$ cat src/rtl/freq_range_ctrl.sv
// Range controller for the DDFS/VGA DAC sample-clock divider.
// Steps freq_cntrl from debounced buttons or an automatic sweep, applying changes only on div_clk falls.

module freq_range_debounce #(
    parameter int CYCLES = 500000
) (
    input  logic clk_in,
    input  logic rst_n,
    input  logic btn,
    output logic press
);
    localparam int CW = (CYCLES > 1) ? $clog2(CYCLES) : 1;
    localparam logic [CW-1:0] RELOAD = CW'(CYCLES - 1);

    logic [1:0]    sync;
    logic          level;
    logic [CW-1:0] cnt;

    // cnt reloads whenever the synced input agrees with the accepted level,
    // so the level only flips after CYCLES consecutive disagreeing samples.
    always_ff @(posedge clk_in) begin
        if (!rst_n) begin
            sync  <= 2'b00;
            level <= 1'b0;
            cnt   <= '0;
            press <= 1'b0;
        end else begin
            sync  <= {sync[0], btn};
            press <= 1'b0;
            if (sync[1] == level) begin
                cnt <= RELOAD;
            end else if (cnt == '0) begin
                level <= sync[1];
                cnt   <= RELOAD;
                press <= sync[1];
            end else begin
                cnt <= cnt - 1'b1;
            end
        end
    end
endmodule

// State table:
//   ST_IDLE | no request outstanding; buttons accepted, or sweep runs when sweep_en=1
//   ST_PEND | button request held in target, applied on the next div_clk fall
module freq_range_ctrl #(
    parameter int DEBOUNCE_CYCLES = 500000,
    parameter int DWELL_TICKS     = 8,
    parameter int RESET_RANGE     = 3
) (
    input  logic       clk_in,
    input  logic       rst_n,
    input  logic       btn_up,
    input  logic       btn_down,
    input  logic       sweep_en,
    input  logic       div_clk,
    output logic [2:0] freq_cntrl,
    output logic       busy,
    output logic       range_changed,
    output logic       at_min,
    output logic       at_max
);
    localparam logic [0:0] ST_IDLE = 1'b0;
    localparam logic [0:0] ST_PEND = 1'b1;

    localparam logic [2:0] RANGE_MAX  = 3'd6;
    localparam logic [2:0] RANGE_INIT = 3'(RESET_RANGE);
    localparam logic [7:0] DWELL_LAST = 8'(DWELL_TICKS - 1);

    logic       up_press;
    logic       down_press;
    logic [0:0] state;
    logic [2:0] target;
    logic [7:0] dwell;
    logic       div_q;
    logic       fall;

    freq_range_debounce #(.CYCLES(DEBOUNCE_CYCLES)) u_deb_up (
        .clk_in (clk_in),
        .rst_n  (rst_n),
        .btn    (btn_up),
        .press  (up_press)
    );

    freq_range_debounce #(.CYCLES(DEBOUNCE_CYCLES)) u_deb_down (
        .clk_in (clk_in),
        .rst_n  (rst_n),
        .btn    (btn_down),
        .press  (down_press)
    );

    // div_clk shares clk_in, so a registered copy is enough to find its falling edge.
    assign fall = div_q & ~div_clk;

    always_ff @(posedge clk_in) begin
        if (!rst_n) begin
            state         <= ST_IDLE;
            freq_cntrl    <= RANGE_INIT;
            target        <= RANGE_INIT;
            dwell         <= 8'd0;
            div_q         <= 1'b0;
            range_changed <= 1'b0;
        end else begin
            div_q         <= div_clk;
            range_changed <= 1'b0;
            case (state)
                ST_IDLE: begin
                    if (sweep_en) begin
                        if (fall) begin
                            if (dwell == DWELL_LAST) begin
                                dwell         <= 8'd0;
                                freq_cntrl    <= (freq_cntrl == RANGE_MAX) ? 3'd0 : freq_cntrl + 3'd1;
                                range_changed <= 1'b1;
                            end else begin
                                dwell <= dwell + 8'd1;
                            end
                        end
                    end else begin
                        dwell <= 8'd0;
                        if (up_press && !down_press && freq_cntrl != RANGE_MAX) begin
                            target <= freq_cntrl + 3'd1;
                            state  <= ST_PEND;
                        end else if (down_press && !up_press && freq_cntrl != 3'd0) begin
                            target <= freq_cntrl - 3'd1;
                            state  <= ST_PEND;
                        end
                    end
                end
                ST_PEND: begin
                    // A fall in the accept cycle was seen in IDLE, so any fall here is a later one.
                    dwell <= 8'd0;
                    if (fall) begin
                        freq_cntrl    <= target;
                        range_changed <= 1'b1;
                        state         <= ST_IDLE;
                    end
                end
                default: begin
                    state <= ST_IDLE;
                    dwell <= 8'd0;
                end
            endcase
        end
    end

    assign busy   = (state == ST_PEND);
    assign at_min = (freq_cntrl == 3'd0);
    assign at_max = (freq_cntrl == RANGE_MAX);
endmodule

$ cat config.mk
export PLATFORM = ihp-sg13g2
export DESIGN_NAME = freq_range_ctrl
export DESIGN_NICKNAME = d
export VERILOG_FILES = /design/src/rtl/freq_range_ctrl.sv
export SDC_FILE = /design/constraint.sdc
export NUM_CORES = 1
export LEC_CHECK = 0
export ABC_AREA = 0
export ABC_CLOCK_PERIOD_IN_PS = 1600
export BUFFER_PORTS_ARGS = -buffer_cell sg13g2_buf_2
export CAP_MARGIN = 20
export CORE_ASPECT_RATIO = 0.5
export CORE_MARGIN = 22
export CORE_UTILIZATION = 43
export CTS_CLUSTER_DIAMETER = 120
export DETAILED_ROUTE_END_ITERATION = 8
export PLACE_DENSITY = 0.7
export SETUP_SLACK_MARGIN = 0.02
export SYNTH_ARGS = -nofsm -noshare
export SYNTH_HDL_FRONTEND = slang
export SYNTH_SLANG_ARGS = --single-unit
$ cat constraint.sdc
create_clock -name clk_in -period 1.6 [get_ports clk_in]
set_clock_uncertainty 0.1 [all_clocks]
set_input_delay 0.32 -clock clk_in [delete_from_list [all_inputs] [get_ports clk_in]]
set_output_delay 0.32 -clock clk_in [all_outputs]
set_load 0.02 [all_outputs]
==> results of run 1 <==
-- registers in the layout, summed over array words and instances (netlist names) --
name and cells:
u_deb_down.cnt 19, u_deb_up.cnt 19, dwell 8, freq_cntrl 3, target 3, u_deb_down.sync 2, u_deb_up.sync 2, busy 1
div_q 1, range_changed 1, u_deb_down.level 1, u_deb_down.press 1, u_deb_up.level 1, u_deb_up.press 1
-- synth_stat cells --
| cell type | instances |
|---|---|
| nand4_1 | 6 |
| and4_1 | 5 |
| buf_4 | 2 |
| or2_1 | 4 |
| nor2_1 | 36 |
| or3_1 | 4 |
| nor3_1 | 24 |
| o21ai_1 | 24 |
| nand2_1 | 15 |
| buf_1 | 16 |
| nor4_2 | 2 |
| dfrbpq_1 | 63 |
| inv_1 | 9 |
| nor4_1 | 16 |
| mux2_1 | 3 |
| a21o_1 | 3 |
| nand3b_1 | 2 |
| a221oi_1 | 5 |
| a22oi_1 | 3 |
| xnor2_1 | 15 |
| nand3_1 | 8 |
| or4_1 | 7 |
| tiehi | 1 |
| a21oi_1 | 30 |
| and3_1 | 5 |
| nor2b_1 | 10 |
| xor2_1 | 12 |
| and2_1 | 15 |
| nand2b_1 | 8 |
-- per-layer routing --
layer,vias up,track usage,share of wire
Metal5,-,0,0
Metal4,0,0.0001716,0.0093
Metal3,28,0.07411,0.44
Metal2,1094,0.1233,0.55
Metal1,1431,-,-
-- path summary, 6_finish.rpt --
kind              cells after the start                from  slack (ns)            endpoint
setup / recovery                      4       freq_cntrl[0]        0.18              at_max
hold / removal                        2            btn_down        0.08  u_deb_down.sync[0]
setup reg to reg                      4   u_deb_down.cnt[0]        0.25  u_deb_down.cnt[13]
hold reg to reg                       1  u_deb_down.sync[0]        0.16  u_deb_down.sync[1]
-- power breakdown --
group	switching [uW]	internal, uW	total (uW)
registers	30.9	2150	2190
logic	89.3	58.1	147
clock network	553	1490	2050
-- cell families (layout without fill, tap and decap cells) --
logic type                Yosys count  count (layout)  share of synthesized area
AOI/OAI and AO/OA                  65              65                     0.1062
xor gates and xnor gates           27              27                    0.06575
buffers and inverters              27              62                    0.03257
DFF                                63              63                     0.5178
muxes                               3               3                   0.009133
other                               1              63                   0.001218
and+or+nand+nor                   167             167                     0.2673
-- stage by stage --
step | utilization | hold WS, ns | cell area [um2] | cells | total power [uW]
CTS | 0.5535 | 0.06228 | 7298 | 450 | 4416
detailed placement | 0.4963 | 0.1547 | 6543 | 432 | 2347
finish | 0.5535 | 0.07847 | 7298 | 450 | 4380
global route | 0.5535 | 0.05016 | 7298 | 450 | 4501
global placement | 0.4963 | 0.1503 | 6543 | 432 | 2343
floorplan | - | 0.1490 | 6410 | 415 | 2306
-- final cells by class --
class / count / area [um2]
fill: 702 / 5886
sequential: 63 / 3086
multi-input combinational: 262 / 2673
clock buffer: 17 / 749.3
tie: 63 / 457.2
timing repair buffer: 35 / 277.6
inverter: 9 / 48.99
clock inverter: 1 / 5.443
==> results.toml, run 1 <==
[placed_design]
place_congestion = 0.4770
hpwl_um = 6460
portBuffers = 12
dp_slack_ns = 0.2357

[clocking]
clock_latency_ns = 0.29
cts_buffers = 17
cts_setup_buffers = 0
cts.sinks = 63
cts_root_buf = "buf_8"
post_cts_resized = 0
holdBufCountCts = 0
cts_max_path_buffers = 2
cts_tree = "built"
path_clk_slew_ns = 0.03
htree_levels = 4

[detailed_routing]
wl_per_cell_um = 19.34
wl_metal3_um = 3816
metal2_length_um = 4803
vias = 2553
drcViolationCount = 0
routed-wl-metal4_um = 81
vias_per_cell = 5.673
routed_wl_um = 8701
ant_nets = 0
drt_iter0_drc = 127
dr.pass1.iters = 4

[timing]
maxSlewHeadroom = 0.8567
finalSetupTns_ns = 0
max_freq_ghz = 0.7056
rsz0062_at_grt = "no"
worstMarginPinSlew_ns = 0.3594
period_share = 0.8858
drv_slew = 0
setup_viol = 0
hold_violations = 0
period_minus_slack_ns = 1.417
drv_fanout = 1
worst_slack_ns = 0.1827

[outcome]
violations = "fanout limit"
outcome = "finished with violations"

[grt]
antenna_found_initial = 0
grt_pass1_wl_um = 14670
grt_max_degree = 17
overflow = 0
grt_usage = 0.04776
grt_pass1_vias = 2612

[pwr]
p_leak_uw = 0.4124
pwr_density_cell_nw_per_um2 = 600.2
peakVddDrop_mv = 3.239

[floorplan]
core_region_area_um2 = 13180
taps = 0
die-width_um = 210.5
die_h_um = 127.3
fp.dieArea_um2 = 26790
rows = 21
start_util = 0.4521
ioPinCount = 13

[logic_synthesis]
syn_area_per_cell_um2 = 16.88
synth-seq-area-share = 0.5178
ys_ff_latch = 63
yosys_warnings = 1
synth.area.top_cells = "dfrbpq_1 52%, a21oi_1 4.6%, nor2_1 4.4%, xnor2_1 3.7%, nor3_1 3.7%"
synth.distinct_cells = 29
syn-cell-area_um2 = 5960
synth_largest_area_cell = "dfrbpq_1"
synth_cells = 353
yosysTopAreaCellShare = 0.5178

[final_layout]
nNetsFinal = 457
diodes = 0
drive_gt1_frac = 0.07111
layout_common_cells = "63 x dfrbpq_1, 63 x tiehi, 36 x nor2_1"
syn_to_final_growth_pct = 22.44

[worst_setup_path]
critPathMaxFanout = 8
critPathMaxStageDelay_ns = 0.23
path_buf_inv = 2
startpoint_type = "flip-flop"
path_delay_family = "buffers and inverters"
crit_type = "reg2out"
crit_path_top_delay_cell = "dfrbpq_1"
arrival_ns = 1.00
endpoint_kind = "output port"
crit_required_ns = 1.18
worstPathCellList = "buf_1, nor2b_1, and2_1, buf_2"

[job]
maxCapViolCount = 0

[hold_path]
hold_path_class = "in2reg"
Power figures use the tool's default switching activity.
==> run 2: changes to the inputs <==
ABC_CLOCK_PERIOD_IN_PS = 1300   (was 1600)
MAX_ROUTING_LAYER = Metal4   (was not set)
PLACE_DENSITY = 0.72   (was 0.7)
clock period = 1.3 ns   (was 1.6 ns; I/O delays follow)
==> results.toml, run 2 (synthesis gave the netlist of run 1 again) <==
[worst_setup_path]
crit_type = "reg2reg"
path_buf_inv = 2
worstPathCellList = "nor4_2, nand4_1, buf_2, buf_2, or4_1, a21oi_1"
r2r_slack_ns = 0.08
path_delay_family = "simple AND/OR/NAND/NOR gates"
cp_common_cell = "buf_2"
critPathMaxStageDelay_ns = 0.20
endpoint_kind = "flip-flop"
arrival_ns = 1.29
reg2reg_to = "u_deb_up.cnt[14]"
r2r_start = "u_deb_up.cnt[2]"
r2r_cells = 6
critPathMaxFanout = 4
crit_required_ns = 1.36
startpoint_type = "flip-flop"
crit_path_top_delay_cell = "dfrbpq_1"

[clocking]
cts_max_path_buffers = 2
cts.sinks = 63
cts_tree = "built"
clock_latency_ns = 0.29
holdBufCountCts = 0
htree_levels = 4
path_clk_slew_ns = 0.03
cts_buffers = 17
cts_root_buf = "buf_8"

[floorplan]
core_region_area_um2 = 13180
ioPinCount = 13
fp.dieArea_um2 = 26790
taps = 0
rows = 21
start_util = 0.4521
die-width_um = 210.5
die_h_um = 127.3

[grt]
grt_max_degree = 17
overflow = 0
grt_usage = 0.06991
antenna_found_initial = 0
grt_pass1_wl_um = 15490
grt_pass1_vias = 2733

[timing]
finalSetupTns_ns = 0
hold_violations = 0
period_minus_slack_ns = 1.225
hold_ws_ns = 0.02299
rsz0062_at_grt = "yes"
drv_fanout = 1
maxSlewHeadroom = 0.8809
drv_slew = 0
worstMarginPinSlew_ns = 0.2986
setup_viol = 0
max_freq_ghz = 0.8165
period_share = 0.9421

[hold_path]
holdPathEnd = "u_deb_down.sync[0]"
min_from = "btn_down"
min_path_cells = 2
hold_path_class = "in2reg"

[outcome]
violations = "fanout limit"
outcome = "finished with violations"

[final_layout]
nFillCells = 723
diodes = 0
drive_gt1_frac = 0.09958
nNetsFinal = 479
reg_top3 = "u_deb_down.cnt x19, u_deb_up.cnt x19, dwell x8"
layout_common_cells = "63 x tiehi, 60 x dfrbpq_1, 36 x nor2_1, 36 x buf_1, 30 x a21oi_1"
final_common_cell = "tiehi"
syn_to_final_growth_pct = 26.33

[detailed_routing]
vias_per_cell = 5.593
wl_per_cell_um = 19.08
drt_iter0_drc = 158
routed_wl_um = 9006
dr.pass1.iters = 4
ant_nets = 0
drcViolationCount = 0
vias = 2640

[pwr]
peakVddDrop_mv = 10.67
pwr_density_cell_nw_per_um2 = 716.4
p_leak_uw = 0.3946

[job]
maxCapViolCount = 0

[placed_design]
portBuffers = 12
place_congestion = 0.5803
hpwl_um = 6588
-- run 2: changes by cell type in the layout (fill, tap and decap cells not counted), sizes merged --
cell	before	now
buf	52	74
-- run 2: cell type report --
cell class              instances  area [um2]  share of cell area
flip-flops and latches         63        3092              0.4106
clock buffers                  17       749.3             0.09952
multi-input cells             262        2709              0.3598
repair buffers                 57       468.1             0.06217
inverters                       9       48.99            0.006506
clock inverters                 1       5.443           0.0007229
tie cells                      63       457.2             0.06072
-- run 2: per-stage QoR --
step	setup slack [ns]	instance area (um2)	instances	util	total power (uW)
floorplan	0.08766	6410	415	-	2839
global placement	0.04617	6692	450	0.5076	2894
detailed placement	0.04364	6692	450	0.5076	2898
CTS	0.02949	7461	468	0.5659	5442
global route	0.001979	7530	472	0.5712	5568
finish	0.07523	7530	472	0.5712	5394
-- run 2: per-layer routing --
layer | track usage | wire length, um | vias up | share of wire
Metal1 | - | - | 1471 | -
Metal2 | 0.1273 | 4980 | 1130 | 0.55
Metal3 | 0.07882 | 3795 | 39 | 0.42
Metal4 | 0.0005147 | 231 | 0 | 0.026
Metal5 | - | 0 | - | 0
-- run 2: timing repair --
action                                  in CTS  in global routing
resized for setup                            3                  8
endpoints found under the hold margin        0                  0
endpoints found under the setup margin       3                 22
setup buffers                                0                  4
pin swaps                                    0                  6
-- run 2: worst max path at each step --
stage	startpoint	depth (start not counted)	to	slack (ns)
floorplan	u_deb_up.cnt[0]	5	u_deb_up.cnt[11]	0.09
global placement	u_deb_down.cnt[2]	4	u_deb_down.cnt[18]	0.05
detailed placement	u_deb_down.cnt[2]	4	u_deb_down.cnt[18]	0.04
CTS	freq_cntrl[2]	3	at_min	0.03
global route	u_deb_up.cnt[2]	6	u_deb_up.cnt[14]	0.002
finish	u_deb_up.cnt[2]	6	u_deb_up.cnt[14]	0.08
-- run 2: power by group --
group / internal [uW] / total [uW] / switching [uW]
registers: 2650 / 2690 / 34.2
logic: 81.3 / 200 / 118
clock network: 1840 / 2510 / 669
